This run uses the ASAP7 PDK with modified .lib files. The gates' delay, capacitance and power values were changed, so the results differ from those of the original ASAP7. The other PDK files (.lef, .gds, wire RC) are unchanged.

--- config.mk ---
export PLATFORM = asap7
export DESIGN_NAME = fetch_stage_flat
export DESIGN_NICKNAME = d
export VERILOG_FILES = /design/src/rtl/fetch_stage_if.sv /design/src/rtl/fetch_stage.sv /design/src/flat_wrapper.sv
export SDC_FILE = /design/constraint.sdc
export NUM_CORES = 1
export LEC_CHECK = 0
export ABC_AREA = 1
export BC_NLDM_LIB_FILES = /design/modified/asap7sc7p5t_AO_RVT_FF_nldm_211120.lib /design/modified/asap7sc7p5t_INVBUF_RVT_FF_nldm_220122.lib /design/modified/asap7sc7p5t_OA_RVT_FF_nldm_211120.lib /design/modified/asap7sc7p5t_SIMPLE_RVT_FF_nldm_211120.lib /design/modified/asap7sc7p5t_SEQ_RVT_FF_nldm_220123.lib
export BUFFER_PORTS_ARGS = -buffer_cell BUFx2_ASAP7_75t_R
export CORE_UTILIZATION = 52
export CORNER = BC
export DETAILED_ROUTE_END_ITERATION = 16
export PLACE_DENSITY = 0.75
export SYNTH_ARGS = -nofsm -noshare
export SYNTH_HDL_FRONTEND = slang
export SYNTH_SLANG_ARGS = --single-unit
--- constraint.sdc ---
# times in ps, capacitances in fF
create_clock -name clk -period 450 [get_ports clk]
set_input_delay 135 -clock clk [delete_from_list [all_inputs] [get_ports clk]]
set_output_delay 135 -clock clk [all_outputs]
set_load 1 [all_outputs]
--- src/rtl/fetch_stage_if.sv ---
// Instruction-memory request/acknowledge bus between the fetch stage and imem.
// The fetch stage is the master: it issues req/addr and receives ack/rdata.
interface fetch_stage_if;
   logic        imem_req;
   logic [31:0] imem_addr;
   logic        imem_ack;
   logic [31:0] imem_rdata;

   modport master (output imem_req, output imem_addr, input imem_ack, input imem_rdata);
   modport slave  (input imem_req, input imem_addr, output imem_ack, output imem_rdata);
endinterface

--- src/rtl/fetch_stage.sv ---
// IF stage and IF/ID register: req/ack fetch with a one-word skid buffer,
// delay-slot redirect from the decode stage and branch-likely annulment.
module fetch_stage #(
   parameter logic [31:0] RESET_PC = 32'h0000_3000
) (
   input  logic               clk,
   input  logic               rst_n,
   fetch_stage_if.master      imem,
   input  logic               stall_D,
   input  logic [1:0]         npc_sel_D,
   input  logic               br_taken_D,
   input  logic               likely_D,
   input  logic [31:0]        ra_D,
   output logic [31:0]        instr_D,
   output logic [31:0]        pc_D,
   output logic [31:0]        pc8_D,
   output logic               valid_D
);

   typedef enum logic [0:0] {
      S_REQ  = 1'b0,
      S_FULL = 1'b1
   } state_t;

   function automatic logic [31:0] branch_target(input logic [31:0] pc4, input logic [15:0] imm);
      return pc4 + {{14{imm[15]}}, imm, 2'b00};
   endfunction

   function automatic logic [31:0] jump_target(input logic [31:0] pc4, input logic [25:0] idx);
      return {pc4[31:28], idx, 2'b00};
   endfunction

   state_t      state_r, state_nxt_s;
   logic        req_r;
   logic [31:0] pc_f_r;
   logic [31:0] buf_r;
   logic [31:0] instr_d_r;
   logic [31:0] pc_d_r;
   logic        valid_d_r;
   logic        redir_pend_r;
   logic        annul_pend_r;
   logic [31:0] redir_tgt_r;

   logic        accept_s, live_s, taken_s, annul_ev_s, annul_now_s;
   logic        avail_s, deliver_s, skid_load_s;
   logic [31:0] pc4_d_s, target_s, next_pc_s, word_s;

   // Decode-stage redirect/annul evaluation and delivery qualification.
   always_comb begin
      accept_s   = !valid_d_r || !stall_D;
      live_s     = valid_d_r && !stall_D;
      pc4_d_s    = pc_d_r + 32'd4;
      taken_s    = 1'b0;
      annul_ev_s = 1'b0;
      target_s   = pc4_d_s;
      case (npc_sel_D)
         2'b01: begin
            taken_s    = live_s && br_taken_D;
            annul_ev_s = live_s && likely_D && !br_taken_D;
            target_s   = branch_target(pc4_d_s, instr_d_r[15:0]);
         end
         2'b10: begin
            taken_s  = live_s;
            target_s = ra_D;
         end
         2'b11: begin
            taken_s  = live_s;
            target_s = jump_target(pc4_d_s, instr_d_r[25:0]);
         end
         default: begin
            taken_s  = 1'b0;
            target_s = pc4_d_s;
         end
      endcase
      avail_s     = ((state_r == S_REQ) && req_r && imem.imem_ack) || (state_r == S_FULL);
      deliver_s   = avail_s && accept_s;
      word_s      = (state_r == S_FULL) ? buf_r : imem.imem_rdata;
      annul_now_s = annul_ev_s || annul_pend_r;
      if (taken_s) begin
         next_pc_s = target_s;
      end else if (redir_pend_r) begin
         next_pc_s = redir_tgt_r;
      end else begin
         next_pc_s = pc_f_r + 32'd4;
      end
   end

   // Fetch FSM next state; a word acked while decode is blocked goes to the skid buffer.
   always_comb begin
      state_nxt_s = state_r;
      skid_load_s = 1'b0;
      case (state_r)
         S_REQ: begin
            if (req_r && imem.imem_ack && !accept_s) begin
               state_nxt_s = S_FULL;
               skid_load_s = 1'b1;
            end else begin
               state_nxt_s = S_REQ;
            end
         end
         S_FULL: begin
            if (accept_s) begin
               state_nxt_s = S_REQ;
            end else begin
               state_nxt_s = S_FULL;
            end
         end
         default: begin
            state_nxt_s = S_REQ;
         end
      endcase
   end

   // FSM state, registered request and skid buffer.
   always_ff @(posedge clk or negedge rst_n) begin
      if (!rst_n) begin
         state_r <= S_REQ;
         req_r   <= 1'b0;
         buf_r   <= 32'h0000_0000;
      end else begin
         state_r <= state_nxt_s;
         req_r   <= (state_nxt_s == S_REQ);
         if (skid_load_s) begin
            buf_r <= imem.imem_rdata;
         end
      end
   end

   // PC_F, IF/ID register and pending delay-slot redirect/annul.
   always_ff @(posedge clk or negedge rst_n) begin
      if (!rst_n) begin
         pc_f_r       <= RESET_PC;
         instr_d_r    <= 32'h0000_0000;
         pc_d_r       <= RESET_PC;
         valid_d_r    <= 1'b0;
         redir_pend_r <= 1'b0;
         annul_pend_r <= 1'b0;
         redir_tgt_r  <= RESET_PC;
      end else if (deliver_s) begin
         pc_d_r       <= pc_f_r;
         instr_d_r    <= annul_now_s ? 32'h0000_0000 : word_s;
         valid_d_r    <= !annul_now_s;
         pc_f_r       <= next_pc_s;
         redir_pend_r <= 1'b0;
         annul_pend_r <= 1'b0;
      end else begin
         // Nothing to deliver: a live instruction in D leaves and a bubble follows.
         if (live_s) begin
            instr_d_r <= 32'h0000_0000;
            valid_d_r <= 1'b0;
         end
         if (taken_s) begin
            redir_pend_r <= 1'b1;
            redir_tgt_r  <= target_s;
         end
         if (annul_ev_s) begin
            annul_pend_r <= 1'b1;
         end
      end
   end

   assign imem.imem_req  = req_r;
   assign imem.imem_addr = pc_f_r;
   assign instr_D        = instr_d_r;
   assign pc_D           = pc_d_r;
   assign valid_D        = valid_d_r;
   assign pc8_D          = pc_d_r + 32'd8;

endmodule
--- src/flat_wrapper.sv ---
// flat-port wrapper written by rule: the top's interface ports become plain ports
module fetch_stage_flat 
#(
   parameter logic [31:0] RESET_PC = 32'h0000_3000
)
  (clk, rst_n, stall_D, npc_sel_D, br_taken_D, likely_D, ra_D, instr_D, pc_D, pc8_D, valid_D, imem_imem_req, imem_imem_addr, imem_imem_ack, imem_imem_rdata);
  fetch_stage_if imem_i ();
  input  logic clk;
  input  logic rst_n;
  input  logic stall_D;
  input  logic [1:0] npc_sel_D;
  input  logic br_taken_D;
  input  logic likely_D;
  input  logic [31:0] ra_D;
  output logic [31:0] instr_D;
  output logic [31:0] pc_D;
  output logic [31:0] pc8_D;
  output logic valid_D;
  output wire logic [$bits(imem_i.imem_req)-1:0] imem_imem_req;
  output wire logic [$bits(imem_i.imem_addr)-1:0] imem_imem_addr;
  input wire logic [$bits(imem_i.imem_ack)-1:0] imem_imem_ack;
  input wire logic [$bits(imem_i.imem_rdata)-1:0] imem_imem_rdata;
  assign imem_imem_req = imem_i.imem_req;
  assign imem_imem_addr = imem_i.imem_addr;
  assign imem_i.imem_ack = imem_imem_ack;
  assign imem_i.imem_rdata = imem_imem_rdata;
  fetch_stage #(.RESET_PC(RESET_PC)) u_core (.clk(clk), .rst_n(rst_n), .imem(imem_i), .stall_D(stall_D), .npc_sel_D(npc_sel_D), .br_taken_D(br_taken_D), .likely_D(likely_D), .ra_D(ra_D), .instr_D(instr_D), .pc_D(pc_D), .pc8_D(pc8_D), .valid_D(valid_D));
endmodule
--- asap7_excerpts/config.mk ---
# From asap7/config.mk (excerpt)
# The design's config.mk overrides what is set with ?=.
export DONT_USE_CELLS          = *x1p*_ASAP7* *xp*_ASAP7*
export DONT_USE_CELLS          += SDF* ICG*
export PLACE_DENSITY ?= 0.60
export MIN_ROUTING_LAYER       ?= M2
export MIN_CLK_ROUTING_LAYER   ?= M4
export MAX_ROUTING_LAYER       ?= M7
--- asap7_excerpts/tech.lef ---
# From asap7/lef/asap7_tech_1x_201209.lef (excerpt)
LAYER M1
  TYPE ROUTING ;
  DIRECTION VERTICAL ;
  PITCH 0.036 ;
  WIDTH 0.018 ;
END M1
LAYER M2
  TYPE ROUTING ;
  DIRECTION HORIZONTAL ;
  WIDTH 0.018 ;
  PITCH 0.045 0.036 ;
END M2
LAYER M3
  TYPE ROUTING ;
  DIRECTION VERTICAL ;
  PITCH 0.036 ;
  WIDTH 0.018 ;
END M3
LAYER M4
  TYPE ROUTING ;
  DIRECTION HORIZONTAL ;
  PITCH 0.048 ;
  WIDTH 0.024 ;
END M4
LAYER M5
  TYPE ROUTING ;
  DIRECTION VERTICAL ;
  PITCH 0.048 ;
  WIDTH 0.024 ;
END M5
LAYER M6
  TYPE ROUTING ;
  DIRECTION HORIZONTAL ;
  PITCH 0.064 ;
  WIDTH 0.032 ;
END M6
LAYER M7
  TYPE ROUTING ;
  DIRECTION VERTICAL ;
  PITCH 0.064 ;
  WIDTH 0.032 ;
  TYPE ROUTING ;
  DIRECTION VERTICAL ;
END M7
# From asap7/lef/asap7sc7p5t_28_R_1x_220121a.lef (excerpt)
SITE asap7sc7p5t
  CLASS CORE ;
  SIZE 0.054 BY 0.270 ;
END asap7sc7p5t
--- asap7_excerpts/setRC.tcl ---
# From asap7/setRC.tcl (excerpt)
# Resistance in kohm and capacitance in fF, per um of wire. Final timing uses extracted values instead.
set_layer_rc -layer M2 -resistance 4.62311E-02 -capacitance 1.84542E-01
set_layer_rc -layer M3 -resistance 3.63251E-02 -capacitance 1.53955E-01
set_layer_rc -layer M4 -resistance 2.03083E-02 -capacitance 1.89434E-01
set_layer_rc -layer M5 -resistance 1.93005E-02 -capacitance 1.71593E-01
set_layer_rc -layer M6 -resistance 1.18619E-02 -capacitance 1.76146E-01
set_layer_rc -layer M7 -resistance 1.25311E-02 -capacitance 1.47030E-01
set_wire_rc -signal -resistance 3.23151E-02 -capacitance 1.73323E-01
set_wire_rc -clock -resistance 5.13971E-02 -capacitance 1.44549E-01
--- asap7_excerpts/modified/cells.lib ---
/* modified .lib: these are not the original PDK's values */
/* Excerpt of the modified library that the flow read. Cells: for some kinds of gate, the type with
   the most total area after synthesis of run 1. Some cells of the worst setup path after synthesis
   of run 1 are included. Delay tables are given for some arcs of that path, cut to the rows and
   columns near its slews and loads. Where several tables fit an arc's edges, the slowest sets its
   delay; tables that set no delay on this path are left out. The other tables are samples, cut to
   their first index points. Units and nominal conditions, the same in each file, are given once.
   Everything else is left out. */
/* /design/modified/asap7sc7p5t_AO_RVT_FF_nldm_211120.lib (modified) */
library (asap7sc7p5t_AO_RVT_FF_nldm_211120) {
  delay_model : table_lookup;
  capacitive_load_unit (1,ff);
  leakage_power_unit : "1pW";
  time_unit : "1ps";
  voltage_unit : "1V";
  nom_voltage : 0.77;
  lu_table_template (delay_template_7x7_x1) {
    variable_1 : input_net_transition;
    variable_2 : total_output_net_capacitance;
  }
  cell (AO21x1_ASAP7_75t_R) {
    area : 0.08748;
    leakage_power () {
      value : 65.6121;
    }
    pin (Y) {
      direction : output;
      function : "(A1 * A2) + (B)";
      timing () {
        related_pin : "A1";
        timing_sense : positive_unate;
        timing_type : combinational;
        cell_rise (delay_template_7x7_x1) {
          index_1 ("5, 10, 20");
          index_2 ("0.72, 1.44, 2.88");
          values ( \
            "11.6902, 13.8468, 17.7096", \
            "12.5226, 14.6827, 18.5404", \
            "13.9008, 16.1004, 19.9991" \
          );
        }
      }
    }
    pin (A1) {
      direction : input;
      capacitance : 0.663409;
    }
    pin (A2) {
      direction : input;
      capacitance : 0.678565;
    }
    pin (B) {
      direction : input;
      capacitance : 0.678875;
    }
  }
}
/* /design/modified/asap7sc7p5t_INVBUF_RVT_FF_nldm_220122.lib (modified) */
library (asap7sc7p5t_INVBUF_RVT_FF_nldm_211120) {
  lu_table_template (delay_template_7x7_x1) {
    variable_1 : input_net_transition;
    variable_2 : total_output_net_capacitance;
  }
  cell (BUFx2_ASAP7_75t_R) {
    area : 0.0729;
    leakage_power () {
      value : 65.2339;
    }
    pin (Y) {
      direction : output;
      function : "A";
      timing () {
        related_pin : "A";
        timing_sense : positive_unate;
        timing_type : combinational;
        cell_rise (delay_template_7x7_x1) {
          index_1 ("20, 40, 80");
          index_2 ("11.52, 23.04, 46.08");
          values ( \
            "34.0635, 50.6985, 83.8181", \
            "38.2832, 54.9255, 88.0398", \
            "43.6847, 60.4283, 93.5713" \
          );
        }
      }
    }
    pin (A) {
      direction : input;
      capacitance : 0.582812;
    }
  }
  cell (INVx1_ASAP7_75t_R) {
    area : 0.04374;
    leakage_power () {
      value : 14.3511;
    }
    pin (Y) {
      direction : output;
      function : "!A";
      timing () {
        related_pin : "A";
        timing_sense : negative_unate;
        timing_type : combinational;
        cell_fall (delay_template_7x7_x1) {
          index_1 ("5, 10, 20, 40");
          index_2 ("1.44, 2.88, 5.76, 11.52");
          values ( \
            "4.91167, 7.4916, 12.6274, 22.8729", \
            "6.11127, 8.75467, 13.8404, 24.0669", \
            "7.82335, 11.0564, 16.3619, 26.5153", \
            "10.0229, 14.3946, 20.9824, 31.4983" \
          );
        }
      }
    }
    pin (A) {
      direction : input;
      capacitance : 0.868319;
    }
  }
}
/* /design/modified/asap7sc7p5t_OA_RVT_FF_nldm_211120.lib (modified) */
library (asap7sc7p5t_OA_RVT_FF_nldm_211120) {
  lu_table_template (delay_template_7x7_x1) {
    variable_1 : input_net_transition;
    variable_2 : total_output_net_capacitance;
  }
  cell (OAI21x1_ASAP7_75t_R) {
    area : 0.11664;
    leakage_power () {
      value : 34.7983;
    }
    pin (Y) {
      direction : output;
      function : "(!A1 * !A2) + (!B)";
    }
    pin (A1) {
      direction : input;
      capacitance : 1.22682;
    }
    pin (A2) {
      direction : input;
      capacitance : 1.06813;
    }
    pin (B) {
      direction : input;
      capacitance : 1.3651;
    }
  }
  cell (OAI22x1_ASAP7_75t_R) {
    area : 0.1458;
    pin (Y) {
      direction : output;
      function : "(!A1 * !A2) + (!B1 * !B2)";
      timing () {
        related_pin : "A1";
        timing_sense : negative_unate;
        timing_type : combinational;
        when : "(!A2 * B1 * !B2)";
        cell_fall (delay_template_7x7_x1) {
          index_1 ("40, 80");
          index_2 ("0.72, 1.44");
          values ( \
            "11.2448, 13.1752", \
            "14.1784, 16.7169" \
          );
        }
      }
    }
    pin (A1) {
      direction : input;
      capacitance : 1.18566;
    }
    pin (A2) {
      direction : input;
      capacitance : 1.32184;
    }
    pin (B1) {
      direction : input;
      capacitance : 1.09335;
    }
    pin (B2) {
      direction : input;
      capacitance : 1.23677;
    }
  }
}
/* /design/modified/asap7sc7p5t_SIMPLE_RVT_FF_nldm_211120.lib (modified) */
library (asap7sc7p5t_SIMPLE_RVT_FF_nldm_250407) {
  lu_table_template (delay_template_7x7) {
    variable_1 : input_net_transition;
    variable_2 : total_output_net_capacitance;
  }
  power_lut_template (power_template_7x7) {
    variable_1 : input_transition_time;
    variable_2 : total_output_net_capacitance;
  }
  cell (AND3x1_ASAP7_75t_R) {
    area : 0.08748;
    cell_leakage_power : 35.4653;
    leakage_power () {
      value : 35.4653;
    }
    pin (Y) {
      direction : output;
      function : "(A * B * C)";
      timing () {
        related_pin : "A";
        timing_sense : positive_unate;
        timing_type : combinational;
        cell_fall (delay_template_7x7) {
          index_1 ("20, 40");
          index_2 ("0.72, 1.44");
          values ( \
            "9.42262, 10.7332", \
            "11.5749, 12.9373" \
          );
        }
      }
    }
    pin (A) {
      direction : input;
      capacitance : 0.777453;
    }
    pin (B) {
      direction : input;
      capacitance : 0.728812;
    }
    pin (C) {
      direction : input;
      capacitance : 0.768046;
    }
  }
  cell (MAJx2_ASAP7_75t_R) {
    area : 0.13122;
    cell_leakage_power : 55.6009;
    leakage_power () {
      value : 55.6009;
    }
    pin (Y) {
      direction : output;
      function : "(A * B) + (A * C) + (B * C)";
      timing () {
        related_pin : "A";
        timing_sense : positive_unate;
        timing_type : combinational;
        cell_rise (delay_template_7x7) {
          index_1 ("5, 10, 20");
          index_2 ("1.44, 2.88, 5.76");
          values ( \
            "10.8848, 12.5688, 15.4497", \
            "11.8308, 13.5122, 16.386", \
            "13.7021, 15.3785, 18.2457" \
          );
        }
      }
    }
    pin (A) {
      direction : input;
      capacitance : 0.7393;
    }
    pin (B) {
      direction : input;
      capacitance : 1.40078;
    }
    pin (C) {
      direction : input;
      capacitance : 1.20631;
    }
  }
  cell (NAND2x1_ASAP7_75t_R) {
    area : 0.08748;
    cell_leakage_power : 33.5905;
    leakage_power () {
      value : 33.5905;
    }
    pin (Y) {
      direction : output;
      function : "(!A) + (!B)";
      timing () {
        related_pin : "A";
        timing_sense : negative_unate;
        timing_type : combinational;
        cell_rise (delay_template_7x7) {
          index_1 ("5, 10");
          index_2 ("0.72, 1.44");
          values ( \
            "4.96316, 6.24461", \
            "6.01215, 7.30125" \
          );
        }
      }
      internal_power () {
        related_pin : "B";
        rise_power (power_template_7x7) {
          index_1 ("5, 10, 20");
          index_2 ("0.72, 1.44, 2.88");
          values ( \
            "0.277121, 0.302983, 0.326646", \
            "0.252751, 0.275189, 0.301287", \
            "0.244135, 0.257559, 0.275567" \
          );
        }
      }
    }
    pin (A) {
      direction : input;
      capacitance : 1.2732;
    }
    pin (B) {
      direction : input;
      capacitance : 1.27505;
    }
  }
  cell (NOR2x1_ASAP7_75t_R) {
    area : 0.08748;
    cell_leakage_power : 20.1841;
    leakage_power () {
      value : 20.1841;
    }
    pin (Y) {
      direction : output;
      function : "(!A * !B)";
      timing () {
        related_pin : "B";
        timing_sense : negative_unate;
        timing_type : combinational;
        cell_rise (delay_template_7x7) {
          index_1 ("5, 10");
          index_2 ("2.88, 5.76, 11.52, 23.04");
          values ( \
            "8.43847, 13.7871, 24.3975, 45.5815", \
            "9.5369, 14.9055, 25.5353, 46.7326" \
          );
        }
      }
      internal_power () {
        related_pin : "B";
        rise_power (power_template_7x7) {
          index_1 ("5, 10, 20");
          index_2 ("0.72, 1.44");
          values ( \
            "0.54781, 0.56047", \
            "0.533735, 0.544234", \
            "0.531248, 0.536575" \
          );
        }
      }
    }
    pin (A) {
      direction : input;
      capacitance : 1.20928;
    }
    pin (B) {
      direction : input;
      capacitance : 1.22565;
    }
  }
  cell (OR5x1_ASAP7_75t_R) {
    area : 0.11664;
    cell_leakage_power : 47.1914;
    leakage_power () {
      value : 47.1914;
    }
    pin (Y) {
      direction : output;
      function : "(A) + (B) + (C) + (D) + (E)";
      timing () {
        related_pin : "B";
        timing_sense : positive_unate;
        timing_type : combinational;
        cell_fall (delay_template_7x7) {
          index_1 ("10, 20, 40");
          index_2 ("0.72, 1.44, 2.88");
          values ( \
            "32.0044, 35.5552, 41.3277", \
            "34.3231, 37.8768, 43.6334", \
            "38.8624, 42.4649, 48.2683" \
          );
        }
      }
    }
    pin (A) {
      direction : input;
      capacitance : 0.55032;
    }
    pin (B) {
      direction : input;
      capacitance : 0.506804;
    }
    pin (C) {
      direction : input;
      capacitance : 0.50486;
    }
    pin (D) {
      direction : input;
      capacitance : 0.505254;
    }
    pin (E) {
      direction : input;
      capacitance : 0.5448;
    }
  }
  cell (TIEHIx1_ASAP7_75t_R) {
    area : 0.04374;
    cell_leakage_power : 0.501611;
    leakage_power () {
      value : 0.501611;
    }
    pin (H) {
      direction : output;
      function : "1";
    }
  }
  cell (XOR2x2_ASAP7_75t_R) {
    area : 0.16038;
    cell_leakage_power : 63.088;
    leakage_power () {
      value : 63.088;
    }
    pin (Y) {
      direction : output;
      function : "(A * !B) + (!A * B)";
      timing () {
        related_pin : "A";
        timing_sense : non_unate;
        timing_type : combinational;
        cell_rise (delay_template_7x7) {
          index_1 ("5, 10");
          index_2 ("1.44, 2.88");
          values ( \
            "21.8279, 24.2709", \
            "23.2145, 25.6613" \
          );
        }
      }
    }
    pin (A) {
      direction : input;
      capacitance : 1.00578;
    }
    pin (B) {
      direction : input;
      capacitance : 1.09256;
    }
  }
}
/* /design/modified/asap7sc7p5t_SEQ_RVT_FF_nldm_220123.lib (modified) */
library (asap7sc7p5t_SEQ_RVT_FF_nldm_220123) {
  lu_table_template (delay_template_7x7) {
    variable_1 : input_net_transition;
    variable_2 : total_output_net_capacitance;
  }
  power_lut_template (passive_power_template_7x1) {
    variable_1 : input_transition_time;
  }
  cell (DFFASRHQNx1_ASAP7_75t_R) {
    area : 0.37908;
    leakage_power () {
      value : 78.1751;
    }
    pin (QN) {
      direction : output;
      function : "IQN";
      timing () {
        related_pin : "CLK";
        timing_sense : non_unate;
        timing_type : rising_edge;
        cell_rise (delay_template_7x7) {
          index_1 ("5, 10");
          index_2 ("0.72, 1.44, 2.88");
          values ( \
            "37.3133, 40.8806, 46.7685", \
            "38.8436, 42.421, 48.3117" \
          );
        }
      }
    }
    pin (CLK) {
      direction : input;
      capacitance : 0.538373;
      internal_power () {
        when : "(!D * !RESETN * !SETN * !QN)";
        rise_power (passive_power_template_7x1) {
          index_1 ("5, 10, 20");
          values ( \
            "0.344535, 0.33955, 0.334721" \
          );
        }
      }
    }
    pin (D) {
      direction : input;
      capacitance : 0.667069;
    }
    pin (RESETN) {
      direction : input;
      capacitance : 0.859113;
    }
    pin (SETN) {
      direction : input;
      capacitance : 1.24597;
    }
    ff (IQN,IQNN) {
      clear : "!SETN";
      clocked_on : "CLK";
      next_state : "!D";
      preset : "!RESETN";
    }
  }
}
(results with the modified .lib)
Cells and area after synthesis of run 1, for the excerpt's cell types
- cells by type (cell type ; count ; area of all instances (sq um)):
    DFFASRHQNx1 ; 165 ; 62.548
    NAND2x1 ; 222 ; 19.421
    NOR2x1 ; 211 ; 18.458
    AO21x1 ; 188 ; 16.446
    OAI21x1 ; 100 ; 11.664
    INVx1 ; 176 ; 7.698
    XOR2x2 ; 42 ; 6.736
    AND3x1 ; 70 ; 6.124
    OAI22x1 ; 41 ; 5.978
    BUFx2 ; 81 ; 5.905
    MAJx2 ; 9 ; 1.181
    OR5x1 ; 1 ; 0.117
    TIEHIx1 ; 1 ; 0.044
    other types (28) ; 281 ; 35.415
    total ; 1588 ; 197.734

Cell delays on the worst setup path before layout of run 1
Ideal clock, no wire load.
- path kind: input to register
- arrival at the input port: 135.0 ps
- arc by arc (cell type ; arc ; transitions ; slew at the input (ps) ; load (fF) ; cell delay (ps) ; output arrival (ps)):
    INVx1 ; A->Y ; rise->fall ; 0.0 ; 2.00 ; 4.7 ; 139.7
    NOR2x1 ; B->Y ; fall->rise ; 8.0 ; 5.97 ; 14.8 ; 154.5
    INVx1 ; A->Y ; rise->fall ; 27.0 ; 9.11 ; 23.9 ; 178.5
    OR5x1 ; B->Y ; fall->fall ; 36.9 ; 1.94 ; 43.8 ; 222.3
    AND3x1 ; A->Y ; fall->fall ; 20.4 ; 0.87 ; 9.7 ; 232.0
    INVx1 ; A->Y ; fall->rise ; 4.7 ; 5.26 ; 13.2 ; 245.1
    BUFx2 ; A->Y ; rise->rise ; 25.2 ; 11.80 ; 35.6 ; 280.7
    OAI22x1 ; A1->Y ; rise->fall ; 41.3 ; 0.66 ; 11.2 ; 291.9
- arrival time: 291.9 ps
- data required time: 443.1 ps
- setup slack: 151.2 ps

(results with the modified .lib)
==> results of run 1 <==
-- state kept, by name, summed over array words and instances, names as in the netlist --
signal,flops
u_core.imem.imem_addr,32
u_core.annul_pend_r,1
u_core.instr_D,32
u_core.pc_D,32
u_core.redir_tgt_r,32
u_core.valid_D,1
u_core.imem.imem_req,1
u_core.state_r,1
u_core.buf_r,32
u_core.redir_pend_r,1
-- path summary, 6_finish.rpt --
check	startpoint	endpoint	slack [ps]	depth (start not counted)
min reg2reg	u_core.instr_D[25]	u_core.instr_D[25]	39	1
max reg2reg	u_core.pc_D[2]	u_core.imem.imem_addr[28]	120	19
max in group asynchronous	rst_n	u_core.buf_r[10]	241	2
min in group asynchronous	rst_n	u_core.imem.imem_addr[29]	86	1
min	u_core.instr_D[25]	u_core.instr_D[25]	39	1
max	u_core.pc_D[7]	pc8_D[21]	45	9
-- metal layers --
layer	vias to the layer above	routed length [um]	global-route usage [%]
M1	5664	-	-
M2	8566	1764	31.15
M3	1175	2548	27.57
M4	133	736	4.893
M5	0	127	2.656
M6	0	0	0
M7	-	0	0
-- layout make-up --
cell class / instances / area share, %
Tie cell: 165 / 3.206
Timing Repair Buffer: 225 / 7.584
Multi-Input combinational cell: 1156 / 53.57
Tap cell: 142 / 1.839
Clock buffer: 25 / 2.280
Clock inverter: 7 / 0.2526
Sequential cell: 165 / 27.78
Inverter: 178 / 3.491
-- report_power, final --
part	leakage (uW)	switching (uW)	total, uW	internal, uW
logic	0.0508	1430	2530	1100
registers	0.00762	311	1190	884
clock network	0.00384	238	665	427
-- kinds of logic after synthesis --
family,synth area share (%)
adder cells (fa/ha/maj),0.7005
AO/OA/AOI/OAI,24.58
flip-flops,31.63
AND/OR/NAND/NOR,31.35
other,0.02212
XOR/XNOR,4.358
buffers and inverters,7.359
-- cell usage after synthesis, types with 6 or more instances --
cell type,number,share of area [%]
AO221x1_ASAP7_75t_R,11,0.81
AO32x1_ASAP7_75t_R,7,0.41
NAND3x1_ASAP7_75t_R,39,3.2
XOR2x1_ASAP7_75t_R,7,0.62
AO22x1_ASAP7_75t_R,7,0.46
NAND2x1_ASAP7_75t_R,222,9.8
NOR3x1_ASAP7_75t_R,6,0.49
NOR2x2_ASAP7_75t_R,13,0.96
XOR2x2_ASAP7_75t_R,42,3.4
AOI221x1_ASAP7_75t_R,8,0.83
AO21x2_ASAP7_75t_R,6,0.31
AOI21x1_ASAP7_75t_R,22,1.3
OA21x2_ASAP7_75t_R,40,2.1
OAI21x1_ASAP7_75t_R,100,5.9
NAND2x2_ASAP7_75t_R,18,1.3
AO21x1_ASAP7_75t_R,188,8.3
INVx1_ASAP7_75t_R,176,3.9
MAJx2_ASAP7_75t_R,9,0.60
AOI22x1_ASAP7_75t_R,13,0.96
NOR2x1_ASAP7_75t_R,211,9.3
BUFx2_ASAP7_75t_R,81,3.0
AND3x1_ASAP7_75t_R,70,3.1
DFFASRHQNx1_ASAP7_75t_R,165,32
AND2x2_ASAP7_75t_R,61,2.7
OAI22x1_ASAP7_75t_R,41,3.0
-- critical path, stage by stage, from the launching register on --
cell and delay [ps]:
DFFASRHQNx1_ASAP7_75t_R 70, NOR2x2_ASAP7_75t_R 17, NAND2x1_ASAP7_75t_R 16, INVx1_ASAP7_75t_R 13, AND2x2_ASAP7_75t_R 16, NAND2x1_ASAP7_75t_R 10, NOR2x1_ASAP7_75t_R 9, AO21x1_ASAP7_75t_R 18
AND2x2_ASAP7_75t_R 9, BUFx2_ASAP7_75t_R 14
-- stage by stage --
step | util, % | instances
floorplan | - | 1752
global placement | 58.88 | 2031
detailed placement | 58.88 | 2031
CTS | 60.41 | 2063
global route | 60.41 | 2063
finish | 60.41 | 2063
==> flow_results.org, run 1 <==
** Status
- Run status :: completed

** STA
- At the pin with the least slew margin, the transition time is 246.3 ps.
- The final hold violation count is 0.
- The smallest clock period supported by the final layout is computed as 405.4 ps.
- Across all hold checks on the routed design, the worst slack comes to 38.78 ps.
- Unrepaired setup endpoints after global routing :: no
- Relative slew slack :: about 23%
- Final count of pins violating max slew :: 0
- Of the available clock period, the critical path in the final layout requires 90.08%.
- Clock skew :: 8.614 ps
- Setup violations remaining at the end of the flow were counted as 0.
- In the final timing run, aggregate negative setup slack is 0 ps.
- Upper clock frequency limit :: 2.467 GHz
- In the post-route analysis, the smallest setup slack over all paths is 44.64 ps.

** Clock network
- For this design, the CTS-stage hold fixing added 0 buffers.
- Insertion delay of the later-clocked pin in the worst-skew pair :: between 70 and 80 ps
- Number of buffers on the longest clock path :: 2
- TritonCTS clock tree :: done
- TritonCTS sink count :: around 170
- After clock tree synthesis, the clock-pin slew on the worst setup and hold paths is 15 ps.
- Buffers inserted during clock tree synthesis total 17.
- CTS built an H-tree with a depth of 4.
- In this run, post-CTS repair resized a total of 0 instances.
- Buffer count from post-CTS setup fixing :: 0
- The tree is rooted in a BUFx4_ASAP7_75t_R.

** Die
- Area of the core :: 372.7 um^2
- Die height :: 21.50 um
- Starting density of the core :: 53.06%
- The die covers 462.3 um^2.
- 202 I/O pins were placed.
- Rows :: 71
- Measured along the x axis, the die boundary spans between 20 and 25 um.

** Finish
- Highest-count cells in the layout ignoring fill and taps :: NAND2x1_ASAP7_75t_R, NOR2x1_ASAP7_75t_R, BUFx2_ASAP7_75t_R
- Layout area overhead :: 13.85%
- Antenna diode count :: 0
- The library cell used most frequently in the layout, excluding fill and tap cells, is NAND2x1_ASAP7_75t_R.
- The net count of the finished layout is ~2000.
- With fillers left out, the area of the finished cells amounts to about 230 um^2.
- Ratio of cells with drive above 1 in the final layout :: 23.74%
- The filler cells instantiated in the layout total 2103.
- Multi-input gate area in the final layout :: roughly 120 um^2
- Area of all sequential standard cells :: 62.55 um^2

** Placement
- Post-DP HPWL :: 4131 um
- Worst slack after detailed placement :: 72.81 ps
- After detailed placement, the total cell area comes to 219.4 um^2.
- During placement, the flow inserted port buffers numbering 201.
- The congestion estimate from routability-driven global placement came to between 0.6 and 0.7.

** Route
- After detailed routing, the average wire length per cell comes to 2.509 um.
- Initial DRC count :: 427
- Mean number of vias per cell :: 7.532
- Post-detailed-route DRC marker count :: 0
- The first detailed-routing pass ran for 4 iterations.
- Wires add up to 5177 um.
- Number of routed nets with antenna violations :: 0
- The final route contains between 15000 and 20000 vias.

** Synth
- Dividing the synthesized area by the synthesized cell count gives 0.1245 um^2.
- Asr flop ratio synth :: 100.0%
- The most used flip-flop cell after synthesis is DFFASRHQNx1_ASAP7_75t_R.
- Sequential-to-total area share from yosys stat :: 31.63%
- Synthesis inferred approximately 170 register bits.
- Synth warn :: 1
- Synthesis produced a netlist whose cell count is 1588.
- The mapped netlist covers 197.7 um^2.
- Post-synthesis cell type count :: 41

** Power
- Peak supply drop :: 5.438 mV
- Summing internal, switching and leakage power gives 4388 uW.
- In this run the power density over the cells is 19490 nW/um^2.
- P_leak :: 0.06225 uW

** GRT
- Global routing finished with a remaining overflow of 0.
- Number of global-route vias before repair :: 13800
- The first global-routing pass estimated 7787 um of wire.
- Largest net degree at the start of global routing :: 65
- Global-route total usage across every layer :: 13.56%

** Worst setup path
- The worst setup path is captured at an output port.
- CP Data Arrival Time :: 270 ps
- In this run the worst path has a maximum fanout of 5.
- The worst setup path is of the flop to output port kind.
- STA classifies the critical path startpoint as a flop.
- STA puts the critical path data required time at 315 ps.

** Worst hold path
- Class of the worst hold path :: flop to flop

** Job
- Number of max-capacitance violations reported :: 0
(Power assumes the default switching activity.)
==> run 2: changes to the inputs <==
==> constraint.sdc (replaced) <==
# times in ps, capacitances in fF
create_clock -name clk -period 450 [get_ports clk]
set_input_delay 90 -clock clk [delete_from_list [all_inputs] [get_ports clk]]
set_output_delay 90 -clock clk [all_outputs]
set_load 1 [all_outputs]
(results with the modified .lib)
==> run 2 against run 1 <==
  * Core utilization grew 0.082 points
  * Critical path depth shrank 1
  * Combinational power is essentially flat
  * Clock-buffer cell count shrank 8
  * Global-route usage is essentially flat
  * Die area is the same
  * Via count grew 0.35%
  * Critical path type unchanged
  * Largest cell class unchanged
==> flow_results.org, run 2 (same netlist as run 1, synthesis figures left out) <==
** Status
- Run status :: completed

** GRT
- Entering global routing, the biggest net connects between 60 and 70 pins.
- First-pass GRT wire length :: between 7000 and 8000 um
- Overflow left after global routing :: 0
- Global-route total usage across every layer :: 13.51%
- Number of global-route vias before repair :: 13990

** Power
- VDD sags by at most 6.852 mV.
- Total power draw :: 4326 uW
- In this run the power density over the cells is 19190 nW/um^2.
- P_leak :: 0.06112 uW

** Worst setup path
- The largest single stage delay on the critical path is 71 ps.
- Critical path's slowest cell :: DFFASRHQNx1_ASAP7_75t_R
- The startpoint identified for the worst register-to-register timing path is u_core.pc_D[2].
- In this run the register-to-register setup slack is 124 ps.
- Data on the critical path arrives at its endpoint at approximately 270 ps.
- Crit path from :: u_core.pc_D[12]
- Cell family with most CP delay :: simple AND/OR/NAND/NOR gates
- Crit-path cells :: NOR2x1, NAND2x1, NOR2x1, NAND2x1, NOR2x1, AO21x1, OA21x2, BUFx2
- Count of buffer and inverter cells on the critical path :: 1
- Measured in cells, the most critical reg-to-reg path has a length of 19.
- STA classifies the critical path endpoint as an output port.
- Startpoint types :: flop
- The worst register-to-register path ends at u_core.imem.imem_addr[24].
- The cell that appears most often on the critical path is NOR2x1_ASAP7_75t_R.
- By startpoint and endpoint, the worst setup path is classified as flop to output port.
- Maximum fanout encountered on the critical timing path :: 6
- Data required time of the critical path :: approximately 360 ps

** Finish
- The number of antenna diodes in the final layout is 0.
- The library cell used most frequently in the layout, excluding fill and tap cells, is NAND2x1_ASAP7_75t_R.
- Non-Filler Instances :: 2059
- Total number of nets in the final design :: a little under 2000
- Ratio of cells with drive above 1 in the final layout :: 23.58%
- Once layout is done, the placed cells without fillers occupy 225.4 um^2.
- The area growth from synthesis to layout is 14.01%.
- Highest-count cells in the layout ignoring fill and taps :: NAND2x1_ASAP7_75t_R, NOR2x1_ASAP7_75t_R, BUFx2_ASAP7_75t_R
- Cells fill between 60% and 70% of the core in the end.

** Die
- The floorplan has between 70 and 80 rows.
- The die covers 462.3 um^2.
- Once the floorplan was initialized, standard cells occupied between 50% and 60% of the core.
- Area of the core :: approximately 370 um^2
- I/O pin count :: 202
- The die is 21.50 um tall.
- Die width :: ~22 um

** Route
- After detailed routing, the average wire length per cell comes to between 2 and 3 um.
- Using the TritonRoute via totals, the vias-per-cell ratio works out to 7.573.
- Before antenna repair, the detailed router went through 5 iterations.
- The detail route stage leaves a number of antenna-violating nets equal to 0.
- Across all layers, the routed design uses ~16000 vias.
- The routed design has 5206 um of wire.
- The detailed router finished its first iteration with roughly 320 violations.
- Post-detailed-route DRC marker count :: 0

** Placement
- Number of placed instances with taps included :: between 2000 and 2500
- Routability-driven placement finished with a final weighted congestion of 0.6597.
- In this run the tool buffered the top-level ports with between 200 and 250 buffer cells.
- Total placed instance area :: 219.0 um^2
- Post-DP HPWL :: ~4200 um

** Clock network
- The tree is rooted in a BUFx4_ASAP7_75t_R.
- TritonCTS clock tree :: done
- Number of buffers on the longest clock path :: 2
- After clock tree synthesis, the clock-pin slew on the worst setup and hold paths is between 15 and 20 ps.
- For this design, the sink count on the clock tree is 165.
- At the later pin of the worst-skew pair, clock insertion delay measures 74 ps.
- In this run the number of H-tree levels came out at 4.
- Buffer count from post-CTS setup fixing :: 0
- TritonCTS created 17 clock buffers.
- Hold buffer count at cts :: 0
- Gates resized during post-CTS repair numbered 0.

** STA
- The max-slew violation total from the final report came to 0.
- Final hold vios :: 0
- Final setup TNS :: 0 ps
- The worst path in the final design needs a cycle of 363.3 ps, including I/O delays and setup.
- Headroom to the max-slew limit came out at 35.85%.
- Unrepaired setup endpoints after global routing :: no
- Worst-margin pin slew :: 205.3 ps
- Clock skew :: 7.763 ps
- Upper clock frequency limit :: 2.753 GHz
- Setup violations remaining at the end of the flow were counted as 0.
- Share of the clock period used by the worst path :: between 80% and 90%

** Worst hold path
- Instance count along the most critical hold path :: 2
- The worst hold path belongs to the class primary input to flop.
- Worst Min Path Start :: imem_imem_rdata[16]
- Worst min-delay path endpoint :: u_core.buf_r[16]

** Job
- Max-cap violations in this run came to 0.
==> run 2: cell types whose count changed in the layout (fill, tap and decap cells not counted), moves of 2 or more <==
cell / previous run / this run
INVx5_ASAP7_75t_R: 0 / 5
CKINVDCx5p33_ASAP7_75t_R: 0 / 4
BUFx2_ASAP7_75t_R: 203 / 200
BUFx24_ASAP7_75t_R: 3 / 0
BUFx3_ASAP7_75t_R: 19 / 17
BUFx4f_ASAP7_75t_R: 2 / 0
BUFx6f_ASAP7_75t_R: 5 / 3
CKINVDCx8_ASAP7_75t_R: 0 / 2
INVx2_ASAP7_75t_R: 2 / 0
==> run 2: layout make-up <==
| class | count | area (um^2) |
|---|---|---|
| clock inverter | 15 | 3.106 |
| clock buffer | 17 | 3.368 |
| timing repair buffer | 221 | 16.61 |
| tie | 165 | 7.217 |
| inverter | 178 | 7.859 |
| sequential | 165 | 62.55 |
| fill | 2055 | 147.2 |
| multi-input combinational | 1156 | 120.6 |
| tap | 142 | 4.141 |
==> run 2: stage by stage <==
stage	hold WS (ps)	worst slack [ps]
after floorplan	37.15	183.0
final	30.23	86.73
after detailed placement	38.21	120.0
after global placement	38.29	121.7
after global routing	27.18	80.50
after CTS	26.24	87.27
==> run 2: power breakdown <==
part | internal (uW) | switching [uW] | leakage [uW]
Combinational | 1090 | 1430 | 0.0505
Clock | 309 | 292 | 0.00304
Sequential | 883 | 313 | 0.00762
==> run 2: how the worst max path moves through the flow <==
stage	to	slack [ps]	cells after the start
after floorplan	u_core.redir_tgt_r[22]	183	14
after global placement	u_core.imem.imem_addr[22]	122	10
after detailed placement	u_core.instr_D[13]	120	9
after CTS	pc8_D[21]	87	9
after global routing	pc8_D[21]	81	9
final	pc8_D[25]	87	8
==> run 2: metal layers <==
layer	vias up	global-route usage (%)	wire length, um
M7	-	0	0
M6	0	0	0
M5	0	2.243	113
M4	119	4.732	745
M3	1208	28.08	2599
M2	8612	30.80	1748
M1	5654	-	-
==> run 3: changes to the inputs <==
Settings changed: ABC_AREA 1 to 0, PLACE_DENSITY 0.75 to 0.78.
Clock period 450 ps to 330 ps, I/O delays scaled along.
(results with the modified .lib)
==> run 3 against run 2 <==
  * The flow now finishes with violations (setup timing)
  * Sequential share of layout area is 2.0 points lower
  * Clock-buffer cell count up 3
  * Sequential cell count unchanged
  * Synthesized cell count fell by 5.5%
  * Clock skew down 1.1 ps
  * Total power up 72%
  * Clock power rose by 52%
  * Core utilization up 5.5 points
==> flow_results.org, run 3 <==
** Status
- The flow ran to the end, but the final reports show violations.
- Violated checks :: setup timing

** Clock network
- Number of buffers on the longest clock path :: 2
- Hold buffer count at cts :: 0
- The tree is rooted in a BUFx4_ASAP7_75t_R.
- The clock reaches the later pin of the worst-skew pair after between 70 and 80 ps.
- Clock transition at the registers of the reported paths :: 17 ps
- TritonCTS built the clock tree.
- TritonCTS sink count :: 165
- H-tree levels :: 4
- Counting the buffers created by CTS gives 17.

** STA
- Worst-case hold slack :: 6.100 ps
- Final hold vios :: 0
- Setup repair after global routing could not meet its margin everywhere.
- Final setup TNS :: -4470 ps
- At the pin with the least slew margin, the transition time is 131.0 ps.
- Final count of pins violating max slew :: 0
- Across all setup checks in the final design, the least slack found is -105.1 ps.
- Clock skew :: 6.617 ps
- Time the worst path needs with I/O delays and setup :: 435.1 ps
- Headroom to the max-slew limit came out at around three fifths.
- For this run, the top clock speed supported by timing is 2.298 GHz.
- Share of the clock period used by the worst path :: 131.8%
- Final count of negative-setup-slack endpoints :: 70

** Worst setup path
- The critical path goes through OR4x2, OR5x1, OR2x2, OR3x1, OR3x1, OR3x1, OR2x2, NOR2x1, XNOR2x2, BUFx3.
- Maximum fanout encountered on the critical timing path :: 2
- For this run, the slowest stage of the critical path takes 51 ps.
- Cell type with the highest occurrence count on the critical path :: OR3x1_ASAP7_75t_R
- The worst setup path is launched from a flop.
- Start-to-end type of the worst setup path :: flop to output port
- Critical path's slowest cell :: DFFASRHQNx1_ASAP7_75t_R
- At the worst endpoint, the required time is about 260 ps.
- STA puts the critical path data arrival time at 369 ps.
- The worst setup path is captured at an output port.

** Synth
- Of the total synthesized cell area, the portion taken by XOR and XNOR cells is ~7.6%.
- Dominant cell type by area after synthesis :: DFFASRHQNx1_ASAP7_75t_R
- After synthesis, the most frequently instantiated cells are DFFASRHQNx1_ASAP7_75t_R, AO21x1_ASAP7_75t_R, INVx1_ASAP7_75t_R, NAND2x1_ASAP7_75t_R, BUFx2_ASAP7_75t_R.
- Dominant synthesized flop cell :: DFFASRHQNx1_ASAP7_75t_R
- After technology mapping, the gate count stands at about 1500.
- After synthesis, the mean cell area works out to 0.1290 um^2.
- Sequential-to-total area share from yosys stat :: 32.29%
- Syn Std Cell Area :: 193.7 um^2
- For this run, the number of Yosys warnings is 1.
- Summing the areas of all fa, ha and maj instances in the mapped netlist gives 0.7828% of the synthesized area.
- In the post-synthesis netlist, the cell with the most instances is DFFASRHQNx1_ASAP7_75t_R.
- Of all flip-flops after synthesis, the portion carrying an async set or reset was 100.0%.
- The synthesized netlist devotes 28.29% of its cell area to compound gates.
- After Yosys synthesis, and, or, nand and nor cells account for 23.27% of the synthesized area.
- In the post-synthesis netlist, the biggest area contributors are DFFASRHQNx1_ASAP7_75t_R, XNOR2x2_ASAP7_75t_R, AO21x1_ASAP7_75t_R.
- Post-synthesis cell type count :: 43
- After synthesis, the largest family of logic cells by area is compound AO/OA/AOI/OAI gates.
- Register bit total from synthesis :: 165
- The top cell type by area accounts for 32.29% of the synthesized area.

** Placement
- Final weighted congestion in routability-driven placement :: 0.6227
- Buffers placed on the I/O ports in this run total 201.
- Total placed instance area :: between 200 and 250 um^2
- Post-DP HPWL :: 3993 um

** Finish
- Total number of nets in the final design :: 2091
- Ratio of cells with drive above 1 in the final layout :: 44.09%
- The number of antenna diodes in the final layout is 0.
- The area growth from synthesis to layout is 25.47%.
- In the layout the commonest cells are BUFx3_ASAP7_75t_R, BUFx2_ASAP7_75t_R, DFFASRHQNx1_ASAP7_75t_R, TIEHIx1_ASAP7_75t_R, AO21x1_ASAP7_75t_R.
- After routing the design area is 243.0 um^2.
- Most common library cell in the layout ignoring fill and taps :: BUFx3_ASAP7_75t_R

** Worst hold path
- The worst hold path belongs to the class primary input to flop.

** Route
- The first detailed-routing pass ran for 4 iterations.
- Mean number of vias per cell :: 7.689
- After detailed routing, the number of remaining DRC violations is 0.
- Total routed wirelength :: 5221 um
- After the first detailed-routing iteration, the DRC count stood at 332.
- Total number of vias :: ~17000
- After detailed routing, the average wire length per cell comes to between 2 and 2.5 um.
- Number of routed nets with antenna violations :: 0

** Die
- The die covers about 450 um^2.
- In this run the horizontal extent of the chip is around 21 um.
- I/O pin count :: 202
- Rows :: 71
- Die height :: 21.30 um
- Area of the core :: 368.5 um^2
- Starting density of the core :: roughly 53%

** GRT
- Entering global routing, the biggest net connects 51 pins.
- First-pass GRT wire length :: 7885 um
- After global routing the overflow that remains totals 0.
- Global routing consumed, over all layers together, a little over an eighth of the routing resources.
- The number of global-route vias before repair was 14850.

** Job
- Number of max-capacitance violations reported :: 0

** Power
- Power density over cell area :: 30560 nW/um^2
- P_leak :: 0.08546 uW
- IR analysis of the VDD net gives a maximum drop of between 8 and 9 mV.
- The design draws 7426 uW.
run 3: cell count changes in the layout (fill, tap and decap cells not counted), sizes merged, moves of 52 or more:
cell   before  now
AO21      194  142
BUF       238  479
NAND2     240  132
NOR2      224   96
OA21       40  118
OAI21     100   41
OR3         1   64
XNOR2       4   85
run 3: cell families (layout without fill, tap and decap cells):
logic type      count (synthesis)  in the layout
simple gates                  490            490
compound gates                484            484
buf+inv                       258            623
flops                         165            165
xor+xnor                       92             92
fa+ha+maj                      11             11
other cells                     1            165
run 3: path summary, 6_finish.rpt:
check | startpoint | to | slack (ps) | depth (start not counted)
setup / recovery | u_core.pc_D[9] | pc8_D[31] | -105 | 10
hold / removal | imem_imem_rdata[10] | u_core.buf_r[10] | 6 | 2
setup reg to reg | u_core.pc_D[6] | u_core.imem.imem_addr[19] | -84 | 18
hold reg to reg | u_core.instr_D[23] | u_core.instr_D[23] | 38 | 1
max in group asynchronous | rst_n | u_core.instr_D[27] | 216 | 2
min in group asynchronous | rst_n | u_core.pc_D[26] | 10 | 1
run 3: power by group:
part	total (uW)	switching (uW)	internal [uW]
Clock	915	355	560
Sequential	1570	333	1240
Combinational	4940	2150	2790
run 3: critical path: cells and delay by family, from the launching register on:
family        cells  cell delay, ps
buf+inv           1              13
xor+xnor          1              23
flops             1              51
simple gates      8             206
run 3: repair_timing:
action | in CTS | in global routing
endpoints found under the setup margin | 60 | 67
pin swaps | 20 | 34
resized for setup | 41 | 25
endpoints found under the hold margin | 0 | 0
setup buffers | 12 | 20
run 3: final cells by class:
cell class | count | area [um^2]
inverters | 133 | 5.817
well taps | 142 | 4.141
clock inverters | 11 | 1.677
repair buffers | 459 | 39.86
flip-flops and latches | 165 | 62.55
clock buffers | 20 | 4.680
tie cells | 165 | 7.217
fillers | 1877 | 125.5
multi-input cells | 1077 | 117.1
run 3: routing by layer:
layer  GRT usage (%)  routed length (um)
M4             4.025                 702
M5             3.259                 156
M7                 0                   0
M3             28.72                2661
M2             30.43                1701
M6                 0                   0
run 3: metrics by stage:
step	utilization [%]	instances	setup slack (ps)
4_1_cts	65.22	2153	-105.9
3_5_place_dp	62.87	2110	-60.79
3_3_place_gp	62.87	2110	-57.65
5_1_grt	65.95	2172	-113.8
2_1_floorplan	-	1665	-131.9
6_report	65.95	2172	-105.1
